This run uses the IHP SG13G2 PDK with a modified .lib file. The gates' delay, capacitance and power values were changed, so the results differ from those of the original IHP SG13G2. The other PDK files (.lef, .gds, wire RC) are unchanged.

==> src/rtl/uart_tx_sched_pkg.sv <==
// rtl/uart_tx_sched_pkg.sv - shared types for the UART transmit scheduler
package uart_sched_pkg;

  typedef enum logic [1:0] {
    IDLE,
    START,
    WAIT_BUSY,
    WAIT_DONE
  } tx_state_t;

  localparam logic PORT_CPU  = 1'b0;
  localparam logic PORT_TRAP = 1'b1;

endpackage

==> src/rtl/uart_tx_sched_if.sv <==
// rtl/uart_tx_sched_if.sv - byte source ports and transmitter handshake
interface uart_tx_sched_if;
  logic       s0_valid;
  logic [7:0] s0_data;
  logic       s0_last;
  logic       s0_ready;
  logic       s1_valid;
  logic [7:0] s1_data;
  logic       s1_last;
  logic       s1_ready;
  logic       uart_start;
  logic [7:0] uart_data;
  logic       uart_busy;

  modport master (
    output s0_valid, s0_data, s0_last, input s0_ready,
    output s1_valid, s1_data, s1_last, input s1_ready,
    input uart_start, uart_data, output uart_busy
  );

  modport slave (
    input s0_valid, s0_data, s0_last, output s0_ready,
    input s1_valid, s1_data, s1_last, output s1_ready,
    output uart_start, uart_data, input uart_busy
  );
endinterface

==> src/rtl/uart_tx_sched_fifo.sv <==
// rtl/uart_tx_sched_fifo.sv - sync_fifo: power-of-two synchronous FIFO with occupancy count
module sync_fifo #(
  parameter int DEPTH = 8,
  parameter int WIDTH = 8
) (
  input  logic                     clk,
  input  logic                     rst_n,
  input  logic                     push,
  input  logic [WIDTH-1:0]         push_data,
  input  logic                     pop,
  output logic [WIDTH-1:0]         head,
  output logic [$clog2(DEPTH):0]   count,
  output logic                     full,
  output logic                     empty
);
  localparam int AW = $clog2(DEPTH);
  localparam logic [AW:0]   CNT_ONE = 1;
  localparam logic [AW-1:0] PTR_ONE = 1;

  logic [WIDTH-1:0] mem [DEPTH];
  logic [AW-1:0]    wr_ptr, rd_ptr;
  logic             do_push, do_pop;

  assign full    = (count == (AW+1)'(DEPTH));
  assign empty   = (count == '0);
  assign do_push = push && !full;
  assign do_pop  = pop && !empty;
  assign head    = mem[rd_ptr];

  always_ff @(posedge clk) begin
    if (do_push) mem[wr_ptr] <= push_data;
  end

  // Pointers wrap naturally because DEPTH is a power of two.
  always_ff @(posedge clk or negedge rst_n) begin
    if (!rst_n) begin
      wr_ptr <= '0;
      rd_ptr <= '0;
      count  <= '0;
    end else begin
      if (do_push) wr_ptr <= wr_ptr + PTR_ONE;
      if (do_pop)  rd_ptr <= rd_ptr + PTR_ONE;
      case ({do_push, do_pop})
        2'b10:   count <= count + CNT_ONE;
        2'b01:   count <= count - CNT_ONE;
        default: count <= count;
      endcase
    end
  end
endmodule

==> src/rtl/uart_tx_sched.sv <==
// rtl/uart_tx_sched.sv - packet round-robin sharing of one UART transmitter between CPU and trap sources
module uart_tx_sched
  import uart_sched_pkg::*;
#(
  parameter int DEPTH        = 8,
  parameter int BUSY_TIMEOUT = 16
) (
  input  logic                   clk,
  input  logic                   rst_n,
  uart_tx_sched_if.slave         bus,
  output logic [$clog2(DEPTH):0] fifo_count,
  output logic                   idle
);
  localparam int TW = $clog2(BUSY_TIMEOUT + 1);
  localparam logic [TW-1:0] T_ONE = 1;

  tx_state_t   state, state_nx;
  logic [TW-1:0] timer, timer_nx;
  logic [7:0]  data_q, data_nx;
  logic        lock, gnt_q, rr;
  logic        gnt, gnt_valid, gnt_last;
  logic [7:0]  gnt_data, head;
  logic        push, pop, full, empty;

  // A locked grant holds until the last byte; ties go to the port not served last.
  always_comb begin
    if (lock)                              gnt = gnt_q;
    else if (bus.s0_valid && bus.s1_valid) gnt = rr;
    else if (bus.s1_valid)                 gnt = PORT_TRAP;
    else                                   gnt = PORT_CPU;
  end

  assign gnt_valid    = (gnt == PORT_TRAP) ? bus.s1_valid : bus.s0_valid;
  assign gnt_last     = (gnt == PORT_TRAP) ? bus.s1_last  : bus.s0_last;
  assign gnt_data     = (gnt == PORT_TRAP) ? bus.s1_data  : bus.s0_data;
  assign bus.s0_ready = (gnt == PORT_CPU)  && (lock || bus.s0_valid) && !full;
  assign bus.s1_ready = (gnt == PORT_TRAP) && (lock || bus.s1_valid) && !full;
  assign push         = gnt_valid && !full;

  always_ff @(posedge clk or negedge rst_n) begin
    if (!rst_n) begin
      lock  <= 1'b0;
      gnt_q <= PORT_CPU;
      rr    <= PORT_CPU;
    end else if (push) begin
      if (gnt_last) begin
        lock <= 1'b0;
        rr   <= ~gnt;
      end else begin
        lock  <= 1'b1;
        gnt_q <= gnt;
      end
    end
  end

  sync_fifo #(.DEPTH(DEPTH), .WIDTH(8)) u_fifo (
    .clk       (clk),
    .rst_n     (rst_n),
    .push      (push),
    .push_data (gnt_data),
    .pop       (pop),
    .head      (head),
    .count     (fifo_count),
    .full      (full),
    .empty     (empty)
  );

  always_ff @(posedge clk or negedge rst_n) begin
    if (!rst_n) begin
      state  <= IDLE;
      timer  <= '0;
      data_q <= '0;
    end else begin
      state  <= state_nx;
      timer  <= timer_nx;
      data_q <= data_nx;
    end
  end

  // Timer counts cycles since the start pulse so a silent transmitter frees us after BUSY_TIMEOUT.
  always_comb begin
    state_nx       = state;
    timer_nx       = timer;
    data_nx        = data_q;
    pop            = 1'b0;
    bus.uart_start = 1'b0;
    unique case (state)
      IDLE: begin
        if (!empty) begin
          state_nx = START;
          data_nx  = head;
          pop      = 1'b1;
        end
      end
      START: begin
        bus.uart_start = 1'b1;
        timer_nx       = T_ONE;
        state_nx       = WAIT_BUSY;
      end
      WAIT_BUSY: begin
        if (bus.uart_busy)                          state_nx = WAIT_DONE;
        else if (timer == TW'(BUSY_TIMEOUT - 1))    state_nx = IDLE;
        else                                        timer_nx = timer + T_ONE;
      end
      WAIT_DONE: begin
        if (!bus.uart_busy) state_nx = IDLE;
      end
      default: state_nx = IDLE;
    endcase
  end

  assign bus.uart_data = data_q;
  assign idle          = empty && (state == IDLE) && !lock;
endmodule

==> src/flat_wrapper.sv <==
// flat-port wrapper written by rule: the top's interface ports become plain ports
module uart_tx_sched_flat import uart_sched_pkg::*;
#(
  parameter int DEPTH        = 8,
  parameter int BUSY_TIMEOUT = 16
)
  (clk, rst_n, fifo_count, idle, bus_s0_valid, bus_s0_data, bus_s0_last, bus_s0_ready, bus_s1_valid, bus_s1_data, bus_s1_last, bus_s1_ready, bus_uart_start, bus_uart_data, bus_uart_busy);
  uart_tx_sched_if bus_i ();
  input  logic clk;
  input  logic rst_n;
  output logic [$clog2(DEPTH):0] fifo_count;
  output logic idle;
  input wire logic [$bits(bus_i.s0_valid)-1:0] bus_s0_valid;
  input wire logic [$bits(bus_i.s0_data)-1:0] bus_s0_data;
  input wire logic [$bits(bus_i.s0_last)-1:0] bus_s0_last;
  output wire logic [$bits(bus_i.s0_ready)-1:0] bus_s0_ready;
  input wire logic [$bits(bus_i.s1_valid)-1:0] bus_s1_valid;
  input wire logic [$bits(bus_i.s1_data)-1:0] bus_s1_data;
  input wire logic [$bits(bus_i.s1_last)-1:0] bus_s1_last;
  output wire logic [$bits(bus_i.s1_ready)-1:0] bus_s1_ready;
  output wire logic [$bits(bus_i.uart_start)-1:0] bus_uart_start;
  output wire logic [$bits(bus_i.uart_data)-1:0] bus_uart_data;
  input wire logic [$bits(bus_i.uart_busy)-1:0] bus_uart_busy;
  assign bus_i.s0_valid = bus_s0_valid;
  assign bus_i.s0_data = bus_s0_data;
  assign bus_i.s0_last = bus_s0_last;
  assign bus_s0_ready = bus_i.s0_ready;
  assign bus_i.s1_valid = bus_s1_valid;
  assign bus_i.s1_data = bus_s1_data;
  assign bus_i.s1_last = bus_s1_last;
  assign bus_s1_ready = bus_i.s1_ready;
  assign bus_uart_start = bus_i.uart_start;
  assign bus_uart_data = bus_i.uart_data;
  assign bus_i.uart_busy = bus_uart_busy;
  uart_tx_sched #(.DEPTH(DEPTH), .BUSY_TIMEOUT(BUSY_TIMEOUT)) u_core (.clk(clk), .rst_n(rst_n), .bus(bus_i), .fifo_count(fifo_count), .idle(idle));
endmodule
==> config.mk <==
export PLATFORM = ihp-sg13g2
export DESIGN_NAME = uart_tx_sched_flat
export DESIGN_NICKNAME = d
export VERILOG_FILES = /design/src/rtl/uart_tx_sched_pkg.sv /design/src/rtl/uart_tx_sched_if.sv /design/src/rtl/uart_tx_sched_fifo.sv /design/src/rtl/uart_tx_sched.sv /design/src/flat_wrapper.sv
export SDC_FILE = /design/constraint.sdc
export NUM_CORES = 1
export LEC_CHECK = 0
export BUFFER_PORTS_ARGS = -buffer_cell sg13g2_buf_2
export CORE_MARGIN = 22
export CORE_UTILIZATION = 60
export DETAILED_ROUTE_END_ITERATION = 7
export LIB_FILES = /design/modified/sg13g2_stdcell_typ_1p20V_25C.lib
export PLACE_DENSITY = 0.91
export RECOVER_POWER = 100
export SLEW_MARGIN = 0
export SYNTH_ARGS = -nofsm -noshare
export SYNTH_HDL_FRONTEND = slang
export SYNTH_SLANG_ARGS = --single-unit
==> constraint.sdc <==
create_clock -name clk -period 3.6 [get_ports clk]
set_clock_uncertainty 0.1 [all_clocks]
set_input_delay 0 -clock clk [delete_from_list [all_inputs] [get_ports clk]]
set_output_delay 0 -clock clk [all_outputs]
set_load 0.005 [all_outputs]
==> ihp-sg13g2_excerpts/config.mk <==
# Excerpt of ihp-sg13g2/config.mk
# The design's config.mk overrides what is set with ?=.
export DONT_USE_CELLS += \
sg13g2_lgcp_1 \
sg13g2_sighold \
sg13g2_slgcp_1 \
sg13g2_dfrbp_2
export IO_PLACER_V ?= Metal2
export IO_PLACER_H ?= Metal3
export CORE_MARGIN ?= 17.5
export PLACE_DENSITY ?= 0.65
export MIN_ROUTING_LAYER    ?= Metal2
export MAX_ROUTING_LAYER    ?= Metal5
==> ihp-sg13g2_excerpts/tech.lef <==
# Excerpt of ihp-sg13g2/lef/sg13g2_tech.lef
LAYER Metal2
  TYPE ROUTING ;
  DIRECTION VERTICAL ;
  PITCH 0.48 ;
  WIDTH 0.20 ;
END Metal2
LAYER Metal3
  TYPE ROUTING ;
  DIRECTION HORIZONTAL ;
  PITCH 0.42 ;
  WIDTH 0.20 ;
END Metal3
LAYER Metal4
  TYPE ROUTING ;
  DIRECTION VERTICAL ;
  PITCH 0.48 ;
  WIDTH 0.20 ;
END Metal4
LAYER Metal5
  TYPE ROUTING ;
  DIRECTION HORIZONTAL ;
  PITCH 0.42 ;
  WIDTH 0.20 ;
END Metal5
# Excerpt of ihp-sg13g2/lef/sg13g2_stdcell.lef
SITE CoreSite
  CLASS CORE ;
  SIZE 0.48 BY 3.78 ;
END CoreSite
==> ihp-sg13g2_excerpts/setRC.tcl <==
# Excerpt of ihp-sg13g2/setRC.tcl
# kohm/um and pF/um, for estimates until the routed wires are extracted.
set_layer_rc -layer Metal2 -resistance 2.53519E-03 -capacitance 1.69121E-04
set_layer_rc -layer Metal3 -resistance 1.54329E-03 -capacitance 1.82832E-04
set_layer_rc -layer Metal4 -resistance 6.31424E-04 -capacitance 1.66454E-04
set_layer_rc -layer Metal5 -resistance 6.84051E-04 -capacitance 8.57431E-05
set_wire_rc -signal -resistance 2.07259E-03 -capacitance 1.73072E-04
set_wire_rc -clock -resistance 2.48603E-03 -capacitance 1.44812E-04
==> ihp-sg13g2_excerpts/modified/cells.lib <==
/* modified .lib (not the original values) */
/* Excerpt of the modified library that the flow read. It holds, for a selection of cell families,
   the type with the most instances after synthesis of run 1. It also covers part of the worst setup
   path after layout of run 1. Some of that path's arcs have their delay table, with only the index
   points near the path's slews and loads. Of an arc's conditions, only those that set its delay on
   the path are kept. Further tables are examples, with their first few index points only. Other
   cells, attributes and tables are omitted. */
/* /design/modified/sg13g2_stdcell_typ_1p20V_25C.lib (modified) */
library (sg13g2_stdcell_typ_1p20V_25C) {
  delay_model : table_lookup;
  capacitive_load_unit (1,pf);
  leakage_power_unit : "1pW";
  time_unit : "1ns";
  voltage_unit : "1V";
  nom_voltage : 1.2;
  power_lut_template (POWER_7x7ds1) {
    variable_1 : input_transition_time;
    variable_2 : total_output_net_capacitance;
  }
  lu_table_template (TIMING_DELAY_7x7ds1) {
    variable_1 : input_net_transition;
    variable_2 : total_output_net_capacitance;
  }
  power_lut_template (passive_POWER_7x1ds1) {
    variable_1 : input_transition_time;
  }
  cell (sg13g2_a21oi_1) {
    area : 9.072;
    cell_leakage_power : 80.1339;
    pin (Y) {
      direction : "output";
      function : "!((A1*A2)+B1)";
      internal_power () {
        related_pin : "B1";
        rise_power (POWER_7x7ds1) {
          index_1 ("0.0186, 0.0966");
          index_2 ("0.001, 0.0234");
          values ( \
            "0.00163154, 0.00195706", \
            "0.00158829, 0.00177601" \
          );
        }
      }
    }
    pin (A1) {
      direction : "input";
      capacitance : 0.00343587;
      rise_capacitance : 0.00340395;
      fall_capacitance : 0.00346779;
    }
    pin (A2) {
      direction : "input";
      capacitance : 0.00347642;
      rise_capacitance : 0.00352923;
      fall_capacitance : 0.0034236;
    }
    pin (B1) {
      direction : "input";
      capacitance : 0.00328125;
      rise_capacitance : 0.00336163;
      fall_capacitance : 0.00320088;
    }
  }
  cell (sg13g2_a22oi_1) {
    area : 10.8486;
    pin (Y) {
      direction : "output";
      function : "!((A1*A2)+(B1*B2))";
      timing () {
        related_pin : "A2";
        timing_sense : negative_unate;
        timing_type : combinational;
        when : "(A1 * B1)";
        cell_rise (TIMING_DELAY_7x7ds1) {
          index_1 ("0.0186, 0.0966");
          index_2 ("0.001, 0.0234");
          values ( \
            "0.0706001, 0.220995", \
            "0.105153, 0.259844" \
          );
        }
      }
    }
    pin (A1) {
      direction : "input";
      capacitance : 0.00353812;
      rise_capacitance : 0.00351185;
      fall_capacitance : 0.00356438;
    }
    pin (A2) {
      direction : "input";
      capacitance : 0.00352909;
      rise_capacitance : 0.00358765;
      fall_capacitance : 0.00347054;
    }
    pin (B1) {
      direction : "input";
      capacitance : 0.00346317;
      rise_capacitance : 0.00361956;
      fall_capacitance : 0.0033068;
    }
    pin (B2) {
      direction : "input";
      capacitance : 0.00343754;
      rise_capacitance : 0.00350982;
      fall_capacitance : 0.00336528;
    }
  }
  cell (sg13g2_and2_1) {
    area : 9.072;
    cell_leakage_power : 61.9245;
    pin (X) {
      direction : "output";
      function : "(A*B)";
      timing () {
        related_pin : "A";
        timing_sense : positive_unate;
        timing_type : combinational;
        cell_fall (TIMING_DELAY_7x7ds1) {
          index_1 ("0.0186, 0.0966");
          index_2 ("0.001, 0.0234");
          values ( \
            "0.0603271, 0.120159", \
            "0.0962331, 0.157556" \
          );
        }
      }
    }
    pin (A) {
      direction : "input";
      capacitance : 0.00221203;
      rise_capacitance : 0.0022136;
      fall_capacitance : 0.00221044;
    }
    pin (B) {
      direction : "input";
      capacitance : 0.00220642;
      rise_capacitance : 0.00225286;
      fall_capacitance : 0.00215998;
    }
  }
  cell (sg13g2_buf_2) {
    area : 9.072;
    cell_leakage_power : 68.9871;
    pin (X) {
      direction : "output";
      function : "A";
      timing () {
        related_pin : "A";
        timing_sense : positive_unate;
        timing_type : combinational;
        cell_rise (TIMING_DELAY_7x7ds1) {
          index_1 ("0.0186, 0.0966");
          index_2 ("0.001, 0.0468, 0.078");
          values ( \
            "0.0695247, 0.15649, 0.210759", \
            "0.11595, 0.204257, 0.258466" \
          );
        }
      }
    }
    pin (A) {
      direction : "input";
      capacitance : 0.00280261;
      rise_capacitance : 0.00284941;
      fall_capacitance : 0.00275581;
    }
  }
  cell (sg13g2_dfrbpq_1) {
    area : 48.9888;
    cell_leakage_power : 209.312;
    pin (Q) {
      direction : "output";
      function : "IQ";
      timing () {
        related_pin : "CLK";
        timing_sense : non_unate;
        timing_type : rising_edge;
        cell_fall (TIMING_DELAY_7x7ds1) {
          index_1 ("0.0186, 0.0966, 0.174");
          index_2 ("0.001, 0.0234, 0.039");
          values ( \
            "0.121885, 0.165203, 0.192547", \
            "0.151596, 0.195014, 0.222466", \
            "0.17157, 0.214965, 0.242387" \
          );
        }
      }
    }
    pin (CLK) {
      direction : "input";
      capacitance : 0.00290816;
      rise_capacitance : 0.00311782;
      fall_capacitance : 0.00266357;
      internal_power () {
        rise_power (passive_POWER_7x1ds1) {
          index_1 ("0.0186, 0.0966");
          values ( \
            "0.0129248, 0.0124728" \
          );
        }
      }
    }
    pin (D) {
      direction : "input";
      capacitance : 0.0014906;
      rise_capacitance : 0.00148001;
      fall_capacitance : 0.00150121;
    }
    pin (RESET_B) {
      direction : "input";
      capacitance : 0.00534099;
      rise_capacitance : 0.00535142;
      fall_capacitance : 0.0053323;
    }
    ff (IQ,IQN) {
      clear : "RESET_B'";
      clocked_on : "CLK";
      next_state : "D";
    }
  }
  cell (sg13g2_inv_1) {
    area : 5.4432;
    cell_leakage_power : 23.3112;
    pin (Y) {
      direction : "output";
      function : "!(A)";
      timing () {
        related_pin : "A";
        timing_sense : negative_unate;
        timing_type : combinational;
        cell_rise (TIMING_DELAY_7x7ds1) {
          index_1 ("0.0186, 0.0966, 0.174");
          index_2 ("0.001, 0.0234, 0.039");
          values ( \
            "0.0191252, 0.0789541, 0.119167", \
            "0.0370451, 0.118462, 0.160278", \
            "0.0459971, 0.149758, 0.19645" \
          );
        }
      }
    }
    pin (A) {
      direction : "input";
      capacitance : 0.00306817;
      rise_capacitance : 0.00312354;
      fall_capacitance : 0.00301281;
    }
  }
  cell (sg13g2_mux2_1) {
    area : 18.144;
    cell_leakage_power : 160.12;
    pin (X) {
      direction : "output";
      function : "(!S*A0)+(S*A1)";
      timing () {
        related_pin : "S";
        timing_sense : negative_unate;
        timing_type : combinational;
        when : "(A0 * !A1)";
        cell_fall (TIMING_DELAY_7x7ds1) {
          index_1 ("0.3294, 0.6408, 1.263");
          index_2 ("0.001, 0.0234");
          values ( \
            "0.145458, 0.188346", \
            "0.174471, 0.217374", \
            "0.214655, 0.258025" \
          );
        }
      }
      internal_power () {
        related_pin : "S";
        rise_power (POWER_7x7ds1) {
          index_1 ("0.0186, 0.0966");
          index_2 ("0.001, 0.0234, 0.039");
          values ( \
            "0.0106198, 0.0110651, 0.0110973", \
            "0.010513, 0.0109357, 0.011004" \
          );
        }
      }
    }
    pin (A0) {
      direction : "input";
      capacitance : 0.00297519;
      rise_capacitance : 0.00302062;
      fall_capacitance : 0.00292975;
    }
    pin (A1) {
      direction : "input";
      capacitance : 0.00308653;
      rise_capacitance : 0.00313178;
      fall_capacitance : 0.00304128;
    }
    pin (S) {
      direction : "input";
      capacitance : 0.00540383;
      rise_capacitance : 0.00545335;
      fall_capacitance : 0.00535431;
    }
  }
  cell (sg13g2_nand2b_1) {
    area : 9.072;
    cell_leakage_power : 66.8814;
    pin (Y) {
      direction : "output";
      function : "!(!A_N*B)";
      timing () {
        related_pin : "B";
        timing_sense : negative_unate;
        timing_type : combinational;
        cell_fall (TIMING_DELAY_7x7ds1) {
          index_1 ("0.174, 0.3294, 0.6408");
          index_2 ("0.0234, 0.039, 0.0648");
          values ( \
            "0.230644, 0.309656, 0.434374", \
            "0.289733, 0.378428, 0.51188", \
            "0.381939, 0.491123, 0.644997" \
          );
        }
      }
    }
    pin (A_N) {
      direction : "input";
      capacitance : 0.00190585;
      rise_capacitance : 0.00193129;
      fall_capacitance : 0.00188042;
    }
    pin (B) {
      direction : "input";
      capacitance : 0.00257156;
      rise_capacitance : 0.00267215;
      fall_capacitance : 0.00247098;
    }
  }
  cell (sg13g2_nor2b_1) {
    area : 9.072;
    cell_leakage_power : 56.0109;
    pin (Y) {
      direction : "output";
      function : "!(A+!B_N)";
    }
    pin (A) {
      direction : "input";
      capacitance : 0.00222184;
      rise_capacitance : 0.00227801;
      fall_capacitance : 0.00216568;
    }
    pin (B_N) {
      direction : "input";
      capacitance : 0.00172211;
      rise_capacitance : 0.00174506;
      fall_capacitance : 0.00169916;
    }
  }
  cell (sg13g2_nor4_1) {
    area : 10.8864;
    pin (Y) {
      direction : "output";
      function : "!(A+B+C+D)";
      timing () {
        related_pin : "D";
        timing_sense : negative_unate;
        timing_type : combinational;
        cell_rise (TIMING_DELAY_7x7ds1) {
          index_1 ("0.174, 0.3294, 0.6408");
          index_2 ("0.039, 0.0648, 0.108");
          values ( \
            "0.467671, 0.713912, 1.12528", \
            "0.515329, 0.76098, 1.17184", \
            "0.609773, 0.860431, 1.27085" \
          );
        }
      }
    }
    pin (A) {
      direction : "input";
      capacitance : 0.00226993;
      rise_capacitance : 0.00224382;
      fall_capacitance : 0.00229603;
    }
    pin (B) {
      direction : "input";
      capacitance : 0.00228228;
      rise_capacitance : 0.00227534;
      fall_capacitance : 0.00228921;
    }
    pin (C) {
      direction : "input";
      capacitance : 0.00225897;
      rise_capacitance : 0.00226949;
      fall_capacitance : 0.00224844;
    }
    pin (D) {
      direction : "input";
      capacitance : 0.00215277;
      rise_capacitance : 0.00222259;
      fall_capacitance : 0.00208295;
    }
  }
  cell (sg13g2_o21ai_1) {
    area : 9.072;
    cell_leakage_power : 77.2504;
    pin (Y) {
      direction : "output";
      function : "!((A1+A2)*B1)";
      timing () {
        related_pin : "A1";
        timing_sense : negative_unate;
        timing_type : combinational;
        cell_rise (TIMING_DELAY_7x7ds1) {
          index_1 ("0.0186, 0.0966");
          index_2 ("0.001, 0.0234");
          values ( \
            "0.0695152, 0.232572", \
            "0.0991622, 0.266273" \
          );
        }
      }
    }
    pin (A1) {
      direction : "input";
      capacitance : 0.00357384;
      rise_capacitance : 0.00367203;
      fall_capacitance : 0.00347566;
    }
    pin (A2) {
      direction : "input";
      capacitance : 0.00354104;
      rise_capacitance : 0.00373919;
      fall_capacitance : 0.00334288;
    }
    pin (B1) {
      direction : "input";
      capacitance : 0.00340221;
      rise_capacitance : 0.0034976;
      fall_capacitance : 0.00330682;
    }
  }
  cell (sg13g2_or4_1) {
    area : 14.5152;
    cell_leakage_power : 83.153;
    pin (X) {
      direction : "output";
      function : "(A+B+C+D)";
      timing () {
        related_pin : "A";
        timing_sense : positive_unate;
        timing_type : combinational;
        cell_rise (TIMING_DELAY_7x7ds1) {
          index_1 ("0.0186, 0.0966, 0.174");
          index_2 ("0.001, 0.0234, 0.039");
          values ( \
            "0.075656, 0.153654, 0.203141", \
            "0.123906, 0.201732, 0.251236", \
            "0.157247, 0.236457, 0.28578" \
          );
        }
      }
    }
    pin (A) {
      direction : "input";
      capacitance : 0.00232906;
      rise_capacitance : 0.00234092;
      fall_capacitance : 0.00231721;
    }
    pin (B) {
      direction : "input";
      capacitance : 0.00224744;
      rise_capacitance : 0.00227903;
      fall_capacitance : 0.00221585;
    }
    pin (C) {
      direction : "input";
      capacitance : 0.00221795;
      rise_capacitance : 0.00226383;
      fall_capacitance : 0.00217208;
    }
    pin (D) {
      direction : "input";
      capacitance : 0.00214406;
      rise_capacitance : 0.00223791;
      fall_capacitance : 0.00205021;
    }
  }
  cell (sg13g2_tiehi) {
    area : 7.2576;
    cell_leakage_power : 21.4845;
    pin (L_HI) {
      direction : "output";
      function : "1";
    }
  }
  cell (sg13g2_xnor2_1) {
    area : 14.5152;
    cell_leakage_power : 91.5405;
    pin (Y) {
      direction : "output";
      function : "!(A^B)";
      timing () {
        related_pin : "A";
        timing_sense : non_unate;
        timing_type : combinational;
        cell_rise (TIMING_DELAY_7x7ds1) {
          index_1 ("0.0186, 0.0966, 0.174");
          index_2 ("0.001, 0.0234");
          values ( \
            "0.0402531, 0.137947", \
            "0.060634, 0.161751", \
            "0.0732949, 0.182312" \
          );
        }
      }
    }
    pin (A) {
      direction : "input";
      capacitance : 0.00556557;
      rise_capacitance : 0.00559843;
      fall_capacitance : 0.00553271;
    }
    pin (B) {
      direction : "input";
      capacitance : 0.00503743;
      rise_capacitance : 0.00505851;
      fall_capacitance : 0.00501634;
    }
  }
}
The following results are with the modified .lib, not the original.
# ---- Word-level counts from Yosys, hierarchy flattened
# Memory sizes are Yosys's and may differ from the RTL's. A register that Yosys moved wholly into a read port is not among the register bits.
# Cells that the tools add are included.
dict set report classes {
  n_addsub 5
  eq_ne 12
  muxes 21
  bitwise_logic 3
  reduce_logical 25
}
# operator n
set op_table {}
lappend op_table {{$mux 1} 11}
lappend op_table {{$logic_and 1x1->1} 10}
lappend op_table {{$mux 5} 2}
lappend op_table {{$pmux 5 s2} 1}
lappend op_table {{$mux 2} 4}
lappend op_table {{$mux 8} 1}
lappend op_table {{$ne 2x2->1 const B} 4}
lappend op_table {{$pmux 2 s4} 1}
lappend op_table {{$pmux 4 s2} 1}
lappend op_table {{$add 3x1->3 const B} 2}
lappend op_table {{$eq 2x2->1 const B} 3}
lappend op_table {{$reduce_and 2->1} 3}
lappend op_table {{$reduce_and 3->1} 2}
lappend op_table {{$add 5x1->5 const B} 1}
lappend op_table {{$eq 5x4->1 const B} 1}
lappend op_table {{$add 4x1->4 const B} 1}
lappend op_table {{$eq 2x1->1 const B} 2}
lappend op_table {{$eq 4x4->1 const B} 1}
lappend op_table {{$logic_not 1->1} 4}
lappend op_table {{$logic_not 4->1} 1}
lappend op_table {{$reduce_bool 2->1} 2}
lappend op_table {{$sub 4x1->4 const B} 1}
lappend op_table {{$ne 3x2->1 const B} 1}
lappend op_table {{$not 1->1} 3}
lappend op_table {{2 further kinds} 3}
dict set report totals {
  ff_bits 20
  mem_bits_rw 64
  inputBits 23
  out_inout_bits 16
  elab_cells 75
  n_memories 1
}
# name depth width read_ports rd_clocked_by_memory_dff write_ports line
set memory_table {}
lappend memory_table {u_core.u_fifo.mem 8 8 1 1 1 uart_tx_sched_fifo.sv:20} ;# logic [WIDTH-1:0] mem [DEPTH];

# ---- Longest topological paths before layout
# Gate-level depths: netlist of run 1.
dict set report depth {
  word_depth 8
  depth_mapped 7
  depth_no_buf 5
}

# ---- Modules after synthesis
# From an unflattened synthesis of run 1, not the netlist that was laid out.
dict set report hier_totals {
  hier_cells 329
  hier_area_um2 8095.8
}
# module instances cells_each area_per_inst_um2 seq_area_each_um2
set by_module_without_submodules {}
lappend by_module_without_submodules {sync_fifo 1 233 6317.7 3625.2}
lappend by_module_without_submodules {uart_tx_sched 1 96 1778.1 881.8}

# ---- Worst setup path before layout of run 1
# Ideal clock, no wire load.
dict set report synth_path {
  path_kind {register -> register}
  start {reg u_core.lock}
  end {mem u_core.u_fifo.mem[0][0]}
  setup_time_ns 0.091
  arrival_ns 0.969
  t_required_ns 3.409
  slack_ns 2.440
  path_stages_with_launch 8
  path_buffers 2
  period_less_slack_ns 1.160
  cell_sequence {dfrbpq_1 and2_2 a22oi_1 nor2b_2 buf_8 nand4_1 buf_4 mux2_1}
}
dict set report synth_via {
  elab_chain_len 6
  elab_cells_between_ends 7
  classes_between {5 x mux; 2 x reduce/logical}
}
# element line
set synth_lines {}
lappend synth_lines {{start: declaration} uart_tx_sched.sv:20} ;# logic lock, gnt_q, rr;
lappend synth_lines {{start signal: assignment} uart_tx_sched.sv:42} ;# lock <= 1'b0;
lappend synth_lines {{start signal: assignment} uart_tx_sched.sv:47} ;# lock <= 1'b0;
lappend synth_lines {{start signal: assignment} uart_tx_sched.sv:50} ;# lock <= 1'b1;
lappend synth_lines {{$mux 1 *} uart_tx_sched.sv:27} ;# if (lock) gnt = gnt_q;
lappend synth_lines {{$mux 1} uart_tx_sched.sv:33} ;# assign gnt_valid = (gnt == PORT_TRAP) ? bus.s1_valid : bus.s0_valid;
lappend synth_lines {{$logic_and 1x1->1} uart_tx_sched.sv:38} ;# assign push = gnt_valid && !full;
lappend synth_lines {{$logic_and 1x1->1} uart_tx_sched_fifo.sv:26} ;# assign do_push = push && !full;
lappend synth_lines {{$mux 1} uart_tx_sched_fifo.sv:31} ;# if (do_push) mem[wr_ptr] <= push_data;
lappend synth_lines {{$mux 1 (implied by the code)} uart_tx_sched_fifo.sv:31}
lappend synth_lines {{end: declaration} uart_tx_sched_fifo.sv:20}
# Every way passes the cells marked *; elsewhere a longest branch is shown, timed or not.

# ---- Worst setup path after layout of run 1
dict set report layout_path {
  start {reg u_core.lock}
  end {mem u_core.u_fifo.mem[5][2]}
}
# Same word-level chain as after synthesis.

# ---- Cells and area after synthesis of run 1, for the excerpt's cell types
# lib_cell n area_um2
set synth_cell_usage {}
lappend synth_cell_usage {dfrbpq_1 92 4507.0}
lappend synth_cell_usage {mux2_1 75 1360.8}
lappend synth_cell_usage {a21oi_1 24 217.7}
lappend synth_cell_usage {inv_1 15 81.6}
lappend synth_cell_usage {nor2b_1 14 127.0}
lappend synth_cell_usage {buf_2 12 108.9}
lappend synth_cell_usage {o21ai_1 12 108.9}
lappend synth_cell_usage {xnor2_1 7 101.6}
lappend synth_cell_usage {nand2b_1 6 54.4}
lappend synth_cell_usage {and2_1 3 27.2}
lappend synth_cell_usage {nor4_1 2 21.8}
lappend synth_cell_usage {a22oi_1 2 21.7}
lappend synth_cell_usage {or4_1 1 14.5}
lappend synth_cell_usage {tiehi 1 7.3}
lappend synth_cell_usage {{other types (19)} 81 1310.0}
lappend synth_cell_usage {total 347 8070.4}

# ---- Cell delays on the worst setup path of the routed design of run 1
# Extracted parasitics: loads include the wires, and delays are computed at the effective capacitance, not at the whole load.
dict set report layout_path_start {
  path_kind {register -> register}
  launch_clk_at_ns 0.4428
}
# lib_cell pins edges wire_delay_in_ns input_slew_ns fanout output_load_pF cell_delay_ns
set layout_arcs {}
lappend layout_arcs {dfrbpq_1 {CLK -> Q} {rise -> fall} 0.0000 0.0487 5 0.0263 0.1816}
lappend layout_arcs {and2_1 {A -> X} {fall -> fall} 0.0005 0.0683 3 0.0202 0.1351}
lappend layout_arcs {a22oi_1 {A2 -> Y} {fall -> rise} 0.0003 0.0767 3 0.0150 0.1924}
lappend layout_arcs {nand2b_1 {B -> Y} {rise -> fall} 0.0002 0.1840 6 0.0253 0.2438}
lappend layout_arcs {nor4_1 {D -> Y} {fall -> rise} 0.0004 0.1934 8 0.0855 0.9154}
lappend layout_arcs {mux2_1 {S -> X} {rise -> fall} 0.0020 1.1617 1 0.0045 0.2149}
dict set report layout_capture {
  arrival_ns 2.3293
  t_required_ns 3.8516
  slack_ns 1.5223
}

The following results are with the modified .lib, not the original.
==> implementation parameters, run 1 <==
Parameter                              Value

Setup path
  Setup slack of the worst register-to-register path    1.52 ns
  CP Data Arrival Time    2.33 ns
  Critical path capture point type    register
  Critical-path maximum fanout    8
  Endpoint of the worst register-to-register path    u_core.u_fifo.mem[5][2]$_DFFE_PP_
  Startpoint type of the worst setup path    register
  Logic depth of the worst register-to-register path    5
  CP Depth    5
  Startpoint of the lowest-slack register-to-register path    u_core.lock$_DFFE_PN0P_
  CP Data Required Time    3.85 ns
  Worst path top cell family by delay    simple AND/OR/NAND/NOR gates
  Critical path cell sequence    and2_1 > a22oi_1 > nand2b_1 > nor4_1 > mux2_1
  Bufs and invs on worst path    0
  Path type of the worst setup path    reg -> reg
  CP max stage cell    sg13g2_nor4_1
  Max stage delay on crit path    0.92 ns

Die
  Height of the die    160 µm
  Placeable Area    0.0131 mm²
  Num ports    39
  Initial cell density of the core    61.5%
  Standard-cell rows    30
  Die area    0.0256 mm²
  Number of tapcells    0
  Width of the die    160 µm

Global routing
  Maximum number of pins on one net before global-route repair    17
  Vias in the first global route    3,243
  Initial antenna violation count    0
  Remaining global-route overflow    0
  Wire length of the first global-routing pass    22.1 mm
  Global routing usage summed across all routing layers    7.71%

STA
  Setup-violating endpoint count in the final report    0
  Count of pins over their slew limit    0
  Slew at the pin with the worst max-slew slack    1.16 ns
  Shortest clock period the worst path allows after layout    2.08 ns
  Fin Setup TNS    0 ns
  Setup repair after global routing missed its margin    false
  Max-fanout violation count    1
  Worst max-slew margin expressed relative to the limit    53.7%
  Period Utilization, post-route    57.7%
  Fin. Hold Viols    0
  Worst slack on hold paths    0.137 ns
  Minimum setup slack in the final design    1.52 ns
  Maximum operating frequency    0.481 GHz

Power
  Peak supply drop    3.62 mV
  Pwr per Cell Area    487 mW/mm²
  Leakage power summed over all cells    126 nW
  Final Total Pwr    4.58 mW

Outcome
  Violations in the final reports    fanout limit
  Run status    complete, but fails checks

Logic synthesis
  Number of standard cells after synthesis    347
  Yosys reg bits    92
  Post-Syn Area    0.00807 mm²
  Main flop type after synthesis    sg13g2_dfrbpq_1
  Synthesis warning total    1
  Count of unique library cells instantiated by Yosys    33
  Mean instance size in the synthesized netlist    23.3 µm²
  Portion of the post-synthesis area used by sequential elements    55.8%

Route
  DRC errors left    0
  Initial DRT Pass Iterations    4
  WL/cell    29.3 µm
  Final Routed Wirelength    14.0 mm
  Vias per std cell    6.44
  Number of nets with antenna violations after detailed routing    0
  Drt initial violations    178
  Number of vias in the routed layout    3,087

Clock tree
  Clock buffers created by TritonCTS    17
  Clock sinks    92
  Root cell of the clock tree    sg13g2_buf_4
  Register clock-pin slew on the reported worst setup and hold paths    0.05 ns
  Number of buffers on the longest clock path    2
  Insertion delay to the later sink of the worst-skew pair    0.44 ns
  Clock tree from TritonCTS    done
  Hold bufs inserted after CTS    24
  Post-CTS setup buffer count    0
  CTS-repair resized insts    0
  Count of H-tree levels built during CTS    4

Finish
  Diodes inserted    0
  Growth of design area from synthesis to finish    16.4%
  Fraction of layout cells with a size suffix above 1    8.14%
  Layout fillers    506
  Final design instance area without fill    0.00940 mm²
  Number of nets at the end of the flow    500

Worst hold path
  Startpoint of the most critical hold path    u_core.u_fifo.mem[5][0]$_DFFE_PP_
  End of the worst hold path    u_core.u_fifo.mem[5][0]$_DFFE_PP_
  Hold path depth    1
  Hold crit path type    reg -> reg

Placement
  RePlAce Congestion    0.477
  Cell area reported after detailed placement    0.00867 mm²
  Count of port buffers added during placement    38
  Setup WS pre-CTS    1.82 ns
  DP HPWL    9.67 mm

Run
  Max-Cap Viols    0
==> per-stage QoR <==
stage | cells | utilization, %
4_1_cts | 479 | 72.2
2_1_floorplan | 410 | -
6_report | 479 | 71.6
5_1_grt | 479 | 71.6
3_5_place_dp | 434 | 66.1
3_3_place_gp | 434 | 66.1
==> cell usage in the layout, fill, tap and decap left out, types with 2 or more instances in the layout <==
master	netlist	layout
sg13g2_nand2b_1	6	6
sg13g2_a22oi_1	2	2
sg13g2_inv_1	15	19
sg13g2_dlygate4sd3_1	0	24
sg13g2_a21oi_1	24	24
sg13g2_dfrbpq_1	92	92
sg13g2_and2_1	3	4
sg13g2_nand4_1	5	5
sg13g2_nor4_1	2	5
sg13g2_buf_1	9	34
sg13g2_nor2b_1	14	15
sg13g2_nand2_1	6	6
sg13g2_mux2_1	75	75
sg13g2_buf_2	12	21
sg13g2_buf_8	1	16
sg13g2_nor3_1	4	5
sg13g2_nand3_1	3	3
sg13g2_tiehi	1	64
sg13g2_and3_1	2	2
sg13g2_nor2_1	13	13
sg13g2_a21o_1	2	2
sg13g2_xnor2_1	7	7
sg13g2_o21ai_1	12	12
sg13g2_mux4_1	16	16
==> Yosys cell counts (3+ instances only) <==
| cell type | instances | share of area [%] |
|---|---|---|
| sg13g2_xnor2_1 | 7 | 1.3 |
| sg13g2_o21ai_1 | 12 | 1.3 |
| sg13g2_nor3_1 | 4 | 0.45 |
| sg13g2_buf_2 | 12 | 1.3 |
| sg13g2_nand2b_1 | 6 | 0.67 |
| sg13g2_dfrbpq_1 | 92 | 56 |
| sg13g2_nand4_1 | 5 | 0.67 |
| sg13g2_mux2_1 | 75 | 17 |
| sg13g2_and2_1 | 3 | 0.34 |
| sg13g2_buf_1 | 9 | 0.81 |
| sg13g2_nand2_1 | 6 | 0.54 |
| sg13g2_mux4_1 | 16 | 7.6 |
| sg13g2_inv_1 | 15 | 1.0 |
| sg13g2_nor2b_1 | 14 | 1.6 |
| sg13g2_nor2_1 | 13 | 1.2 |
| sg13g2_a21oi_1 | 24 | 2.7 |
| sg13g2_nand3_1 | 3 | 0.34 |
| sg13g2_buf_4 | 9 | 1.6 |
| sg13g2_nor4_2 | 3 | 0.81 |
==> routing by layer <==
metal | vias to the layer above | GRT usage (%) | wire (µm)
Metal1 | 1520 | - | -
Metal2 | 1442 | 20.5 | 7740
Metal4 | 5 | 0.549 | 747
Metal3 | 120 | 11.0 | 5510
Metal5 | - | 0 | 16
==> power by group <==
| group | total [mW] | switching [mW] | internal [mW] |
|---|---|---|---|
| clock network | 0.512 | 0.254 | 0.258 |
| logic | 1.40 | 0.576 | 0.829 |
| registers | 2.66 | 0.222 | 2.44 |
| total | 4.58 | 1.05 | 3.52 |
==> sequential cells by signal, summed over array words and instances, names as in the netlist <==
register / cells
u_core.lock: 1
u_core.u_fifo.rd_ptr: 3
u_core.bus.uart_data: 8
u_core.u_fifo.wr_ptr: 3
u_core.u_fifo.count: 4
u_core.state: 2
u_core.gnt_q: 1
u_core.timer: 5
u_core.u_fifo.mem: 64
u_core.rr: 1
==> how the worst max path moves through the flow <==
stage	from	end	slack, ns
after floorplan	u_core.lock$_DFFE_PN0P_	u_core.u_fifo.mem[0][0]$_DFFE_PP_	2.44
after global placement	u_core.lock$_DFFE_PN0P_	u_core.u_fifo.mem[1][0]$_DFFE_PP_	1.89
after detailed placement	u_core.lock$_DFFE_PN0P_	u_core.u_fifo.mem[1][6]$_DFFE_PP_	1.82
after global routing	u_core.lock$_DFFE_PN0P_	u_core.u_fifo.mem[5][4]$_DFFE_PP_	1.35
after CTS	u_core.lock$_DFFE_PN0P_	u_core.u_fifo.mem[7][0]$_DFFE_PP_	1.64
final	u_core.lock$_DFFE_PN0P_	u_core.u_fifo.mem[5][2]$_DFFE_PP_	1.52
==> logic make-up (layout without fill, tap and decap cells) <==
| family | after synthesis | in the layout | share of synthesized area, % |
|---|---|---|---|
| muxes | 91 | 91 | 24.4 |
| DFF | 92 | 92 | 55.8 |
| other | 1 | 64 | 0.0899 |
| xor gates and xnor gates | 8 | 8 | 1.44 |
| and+or+nand+nor | 68 | 68 | 8.32 |
| AOI/OAI and AO/OA | 41 | 41 | 4.81 |
| buffers and inverters | 46 | 115 | 5.08 |
==> layout make-up <==
cell class                      instances  area (µm²)  share of cell area [%]
Clock buffer                           17         392                    4.17
Multi-Input combinational cell        208        3100                    33.0
Tie cell                               64         464                    4.94
Clock inverter                          4        21.8                   0.232
Sequential cell                        92        4510                    48.0
Inverter                               15        81.6                   0.869
Timing Repair Buffer                   79         829                    8.82
Note: power is estimated with default switching activity, not from simulation.
==> run 2, diff against run 1 <==
Settings changed: CORE_UTILIZATION 60 to 53, PLACE_DENSITY 0.91 to 0.85.
Clock period 3.6 ns to 1.7 ns, I/O delays scaled along.
The following results are with the modified .lib, not the original.
==> implementation parameters, run 2 (synthesis gave the netlist of run 1 again) <==
Parameter                              Value

Die
  Num ports    39
  Height of the die    167 µm
  Standard-cell rows    32
  Die area    0.0280 mm²
  Placeable Area    0.0149 mm²
  Width of the die    167 µm
  Number of tapcells    0
  Initial cell density of the core    54.3%

STA
  Setup repair after global routing missed its margin    false
  Fin. Hold Viols    0
  Worst max-slew margin expressed relative to the limit    84.2%
  Setup-violating endpoint count in the final report    0
  Minimum setup slack in the final design    0.156 ns
  Count of pins over their slew limit    0
  Max-fanout violation count    1
  Period Utilization, post-route    90.8%
  Slew at the pin with the worst max-slew slack    0.397 ns
  Shortest clock period the worst path allows after layout    1.54 ns
  Maximum operating frequency    0.648 GHz
  Fin Setup TNS    0 ns

Clock tree
  Number of buffers on the longest clock path    2
  Clock sinks    92
  Root cell of the clock tree    sg13g2_buf_4
  Register clock-pin slew on the reported worst setup and hold paths    0.05 ns
  Count of H-tree levels built during CTS    4
  Insertion delay to the later sink of the worst-skew pair    0.45 ns
  Clock tree from TritonCTS    done
  Clock buffers created by TritonCTS    17

Setup path
  CP Data Arrival Time    1.80 ns
  Path type of the worst setup path    reg -> reg
  Critical-path maximum fanout    8
  CP Data Required Time    1.96 ns
  Startpoint type of the worst setup path    register
  Critical path cell sequence    and2_1 > a22oi_1 > nand2b_1 > nor4_2 > buf_1 > mux2_1
  Critical path capture point type    register
  Max stage delay on crit path    0.35 ns
  CP max stage cell    sg13g2_buf_1

Route
  Initial DRT Pass Iterations    4
  Number of nets with antenna violations after detailed routing    0
  Metal3 WL    5.87 mm
  Drt initial violations    101
  DRC errors left    0
  Metal4 layer wire length in the routed design    243 µm
  WL Metal2    7.70 mm
  WL/cell    28.5 µm
  Number of vias in the routed layout    2,983
  Vias per std cell    6.16
  Final Routed Wirelength    13.8 mm

Power
  Sequential share of power    59.0%
  Net switching power    2.21 mW
  Fraction of power consumed by the clock network    11.4%
  Pwr per Cell Area    1020 mW/mm²
  Internal Dissipation    7.41 mW
  Power share of the combinational group    29.6%
  Switching fraction of total power    23.0%
  Leakage power summed over all cells    160 nW
  Peak supply drop    11.2 mV

Placement
  Setup WS pre-CTS    0.194 ns
  DP HPWL    9.90 mm
  RePlAce Congestion    0.492
  Count of port buffers added during placement    38

Global routing
  Vias in the first global route    3,110
  Remaining global-route overflow    0
  Wire length of the first global-routing pass    21.7 mm
  Global routing usage summed across all routing layers    6.94%
  Maximum number of pins on one net before global-route repair    17
  Initial antenna violation count    0

Outcome
  Violations in the final reports    fanout limit
  Run status    complete, but fails checks

Finish
  Number of nets at the end of the flow    505
  Most common cell after layout, fill and taps aside    sg13g2_dfrbpq_1
  Most flops, register    u_core.u_fifo.mem
  Diodes inserted    0
  Growth of design area from synthesis to finish    17.4%
  Layout fillers    707
  Most used cells in the layout excluding fill and tap cells    sg13g2_dfrbpq_1, sg13g2_mux2_1, sg13g2_tiehi
  Fraction of layout cells with a size suffix above 1    10.1%
  Number of flip-flops under the largest register name    64

Run
  Max-Cap Viols    0

Worst hold path
  Hold crit path type    reg -> reg
## run 2: cell type report
type / count / area [µm²] / share of cell area, %
Sequential cell: 92 / 4510 / 47.6
Multi-Input combinational cell: 208 / 3120 / 32.9
Timing Repair Buffer: 84 / 885 / 9.35
Tie cell: 64 / 464 / 4.90
Clock buffer: 17 / 392 / 4.14
Inverter: 15 / 81.6 / 0.862
Clock inverter: 4 / 21.8 / 0.230
## run 2: final timing paths
path	from	endpoint	slack, ns	depth (start not counted)
worst max-delay path	u_core.lock$_DFFE_PN0P_	u_core.u_fifo.mem[6][1]$_DFFE_PP_	0.16	6
worst min-delay path	u_core.u_fifo.mem[7][3]$_DFFE_PP_	u_core.u_fifo.mem[7][3]$_DFFE_PP_	0.14	1
worst max register to register	u_core.lock$_DFFE_PN0P_	u_core.u_fifo.mem[6][1]$_DFFE_PP_	0.16	6
worst min register to register	u_core.u_fifo.mem[7][3]$_DFFE_PP_	u_core.u_fifo.mem[7][3]$_DFFE_PP_	0.14	1
max in group asynchronous	rst_n	u_core.u_fifo.wr_ptr[2]$_DFFE_PN0P_	0.80	3
min in group asynchronous	rst_n	u_core.u_fifo.count[1]$_DFFE_PN0P_	0.25	2
## run 2: power by group through the flow
stage	combinational (mW)	clock, mW	sequential [mW]
2_1_floorplan	2.40	0	5.47
3_3_place_gp	2.75	0	5.67
3_5_place_dp	2.83	0	5.73
4_1_cts	2.89	1.12	5.68
5_1_grt	3.07	1.21	5.76
6_report	2.84	1.10	5.67
## run 2: what timing repair did
| item | in CTS | in global routing |
|---|---|---|
| hold endpoints to repair | 90 | 0 |
| hold buffers | 22 | 0 |
| setup buffers | 0 | 0 |
| endpoints found under the setup margin | 0 | 1 |
| gates resized for setup | 0 | 1 |
## run 2: critical path, delay by kind of cell, from the launching register on
family / cells / cell delay, ns
buf+inv: 1 / 0.35
mux: 1 / 0.16
compound gates: 1 / 0.15
simple gates: 3 / 0.53
flops: 1 / 0.17
## run 2: routing by layer
metal / part of all wire, % / global-route usage (%)
Metal5: 0 / 0
Metal3: 43 / 10.5
Metal2: 56 / 17.9
Metal4: 1.8 / 0.226
## run 2: per-stage QoR
stage                     cells  hold WS, ns  utilization (%)  cell area [µm²]  total power, mW
final                       484        0.136             63.7             9470             9.62
after detailed placement    441        0.121             58.9             8760             8.55
after global placement      441        0.120             58.9             8760             8.42
after global routing        484        0.139             63.7             9470             10.0
after CTS                   484        0.127             64.1             9530             9.69
after floorplan             410      -0.0234                -             8530             7.87
==> run 3, diff against run 2 <==
Settings changed: CORE_UTILIZATION 53 to 59, MAX_ROUTING_LAYER set to Metal4, PLACE_DENSITY 0.85 to 0.9.
Clock period 1.7 ns to 1.43 ns, I/O delays scaled along.
The following results are with the modified .lib, not the original.
==> implementation parameters, run 3 (synthesis gave the netlist of run 1 again) <==
Parameter                              Value

Outcome
  Run status    complete, but fails checks
  Violations in the final reports    fanout limit

Die
  Initial cell density of the core    61.0%
  Placeable Area    0.0132 mm²
  Num ports    39
  Die area    0.0259 mm²
  Height of the die    161 µm
  Width of the die    161 µm
  Standard-cell rows    30
  Number of tapcells    0

Power
  Fraction of power consumed by the clock network    11.3%
  Peak supply drop    10.3 mV
  Leakage power summed over all cells    125 nW
  Power share of the combinational group    30.5%
  Sequential share of power    58.2%
  Switching fraction of total power    23.3%
  Internal Dissipation    8.85 mW
  Pwr per Cell Area    1200 mW/mm²
  Net switching power    2.69 mW

Clock tree
  Clock sinks    92
  Clock tree from TritonCTS    done
  Clock buffers created by TritonCTS    17
  Count of H-tree levels built during CTS    4
  Number of buffers on the longest clock path    2
  Root cell of the clock tree    sg13g2_buf_4
  Insertion delay to the later sink of the worst-skew pair    0.45 ns
  Register clock-pin slew on the reported worst setup and hold paths    0.05 ns
  Post-CTS setup buffer count    0

Placement
  Cell area reported after detailed placement    0.00883 mm²
  DP HPWL    9.99 mm
  Count of port buffers added during placement    38
  RePlAce Congestion    0.596

Global routing
  Initial antenna violation count    0
  Global routing usage summed across all routing layers    10.8%
  Wire length of the first global-routing pass    22.4 mm
  Maximum number of pins on one net before global-route repair    17
  Vias in the first global route    3,231
  Remaining global-route overflow    0

STA
  Slew at the pin with the worst max-slew slack    0.457 ns
  Maximum operating frequency    0.740 GHz
  Period Utilization, post-route    94.5%
  Fin. Hold Viols    0
  Count of pins over their slew limit    0
  Setup-violating endpoint count in the final report    0
  Setup repair after global routing missed its margin    true
  Worst max-slew margin expressed relative to the limit    81.8%
  Shortest clock period the worst path allows after layout    1.35 ns
  Max-fanout violation count    1

Route
  Number of vias in the routed layout    3,060
  Final Routed Wirelength    14.3 mm
  Metal3 WL    5.49 mm
  Metal4 layer wire length in the routed design    562 µm
  WL/cell    29.2 µm
  Vias per std cell    6.24
  Drt initial violations    124
  DRC errors left    0
  Initial DRT Pass Iterations    4
  Number of nets with antenna violations after detailed routing    0
  WL Metal2    8.26 mm

Worst hold path
  End of the worst hold path    u_core.u_fifo.mem[2][4]$_DFFE_PP_
  Hold crit path type    reg -> reg
  Hold path depth    1
  Startpoint of the most critical hold path    u_core.u_fifo.mem[2][4]$_DFFE_PP_

Finish
  Number of flip-flops under the largest register name    64
  Most common cell after layout, fill and taps aside    sg13g2_dfrbpq_1
  Final design instance area without fill    0.00958 mm²
  Fin util    72.4%
  Number of nets at the end of the flow    511
  Most flops, register    u_core.u_fifo.mem
  Layout fillers    517
  Growth of design area from synthesis to finish    18.7%
  Fraction of layout cells with a size suffix above 1    13.1%
  Diodes inserted    0
  Most used cells in the layout excluding fill and tap cells    sg13g2_dfrbpq_1, sg13g2_mux2_1, sg13g2_tiehi

Setup path
  Path type of the worst setup path    reg -> reg
  Max stage delay on crit path    0.23 ns
  Critical path capture point type    register
  CP Data Arrival Time    1.62 ns
  Startpoint type of the worst setup path    register
  Critical-path maximum fanout    5
  Bufs and invs on worst path    1
  Setup slack of the worst register-to-register path    0.08 ns
  Worst path top cell family by delay    simple AND/OR/NAND/NOR gates
  Endpoint of the worst register-to-register path    u_core.u_fifo.mem[0][6]$_DFFE_PP_
  Startpoint of the lowest-slack register-to-register path    u_core.lock$_DFFE_PN0P_
  Critical path cell sequence    and2_2 > a22oi_1 > nor2b_2 > nand4_1 > buf_2 > mux2_1
  CP max stage cell    sg13g2_nand4_1
  CP Data Required Time    1.69 ns
  Logic depth of the worst register-to-register path    6

Run
  Max-Cap Viols    0
-- run 3: per-stage QoR --
step	instances	hold WS [ns]	power [mW]	setup TNS (ns)	setup slack, ns
floorplan	410	-0.0234	9.36	0	0.270
global placement	447	0.119	10.1	0	0.107
detailed placement	447	0.120	10.2	0	0.0918
CTS	490	0.125	11.6	0	0.0110
global route	490	0.125	12.0	-0.0399	-0.0129
finish	490	0.136	11.5	0	0.0782
-- run 3: metal layers --
| layer | share of wire (%) | global-route usage [%] | up-vias |
|---|---|---|---|
| Metal1 | - | - | 1539 |
| Metal5 | 0 | - | - |
| Metal2 | 58 | 21.6 | 1428 |
| Metal4 | 3.9 | 0.422 | 0 |
| Metal3 | 38 | 10.5 | 93 |
-- run 3: power groups by stage --
stage                     Combinational (mW)  Clock [mW]  Sequential [mW]
after global placement                  3.32           0             6.73
after detailed placement                3.43           0             6.79
final                                   3.52        1.31             6.72
after CTS                               3.50        1.32             6.73
after floorplan                         2.85           0             6.51
after global routing                    3.80        1.40             6.82
-- run 3: worst reg2reg max path, delay by kind of cell, from the launching register on --
kind / cells / stage delay, ns
and+or+nand+nor: 3 / 0.50
buffers and inverters: 1 / 0.23
DFF: 1 / 0.17
AOI/OAI and AO/OA: 1 / 0.17
muxes: 1 / 0.10
-- run 3: worst max-delay path by stage --
stage	startpoint	to	slack [ns]	depth (start not counted)
after CTS	u_core.lock$_DFFE_PN0P_	bus_s1_ready	0.01	4
after floorplan	u_core.lock$_DFFE_PN0P_	u_core.u_fifo.mem[0][0]$_DFFE_PP_	0.27	7
after global routing	u_core.lock$_DFFE_PN0P_	u_core.u_fifo.mem[0][4]$_DFFE_PP_	-0.01	6
after global placement	u_core.lock$_DFFE_PN0P_	u_core.u_fifo.mem[0][7]$_DFFE_PP_	0.11	6
after detailed placement	u_core.lock$_DFFE_PN0P_	u_core.u_fifo.mem[0][7]$_DFFE_PP_	0.09	6
final	u_core.lock$_DFFE_PN0P_	u_core.u_fifo.mem[0][6]$_DFFE_PP_	0.08	6
-- run 3: what timing repair did --
item	CTS	global route
hold buffers	22	0
endpoints found under the hold margin	81	0
gates resized for setup	0	7
endpoints found under the setup margin	0	54
-- run 3: layout make-up --
type	count	area, µm²	share of cell area, %
sequential	92	4510	47.0
inverter	15	81.6	0.852
clock buffer	17	392	4.09
tie	64	464	4.85
timing repair buffer	90	962	10.0
multi-input combinational	208	3150	32.9
clock inverter	4	21.8	0.227
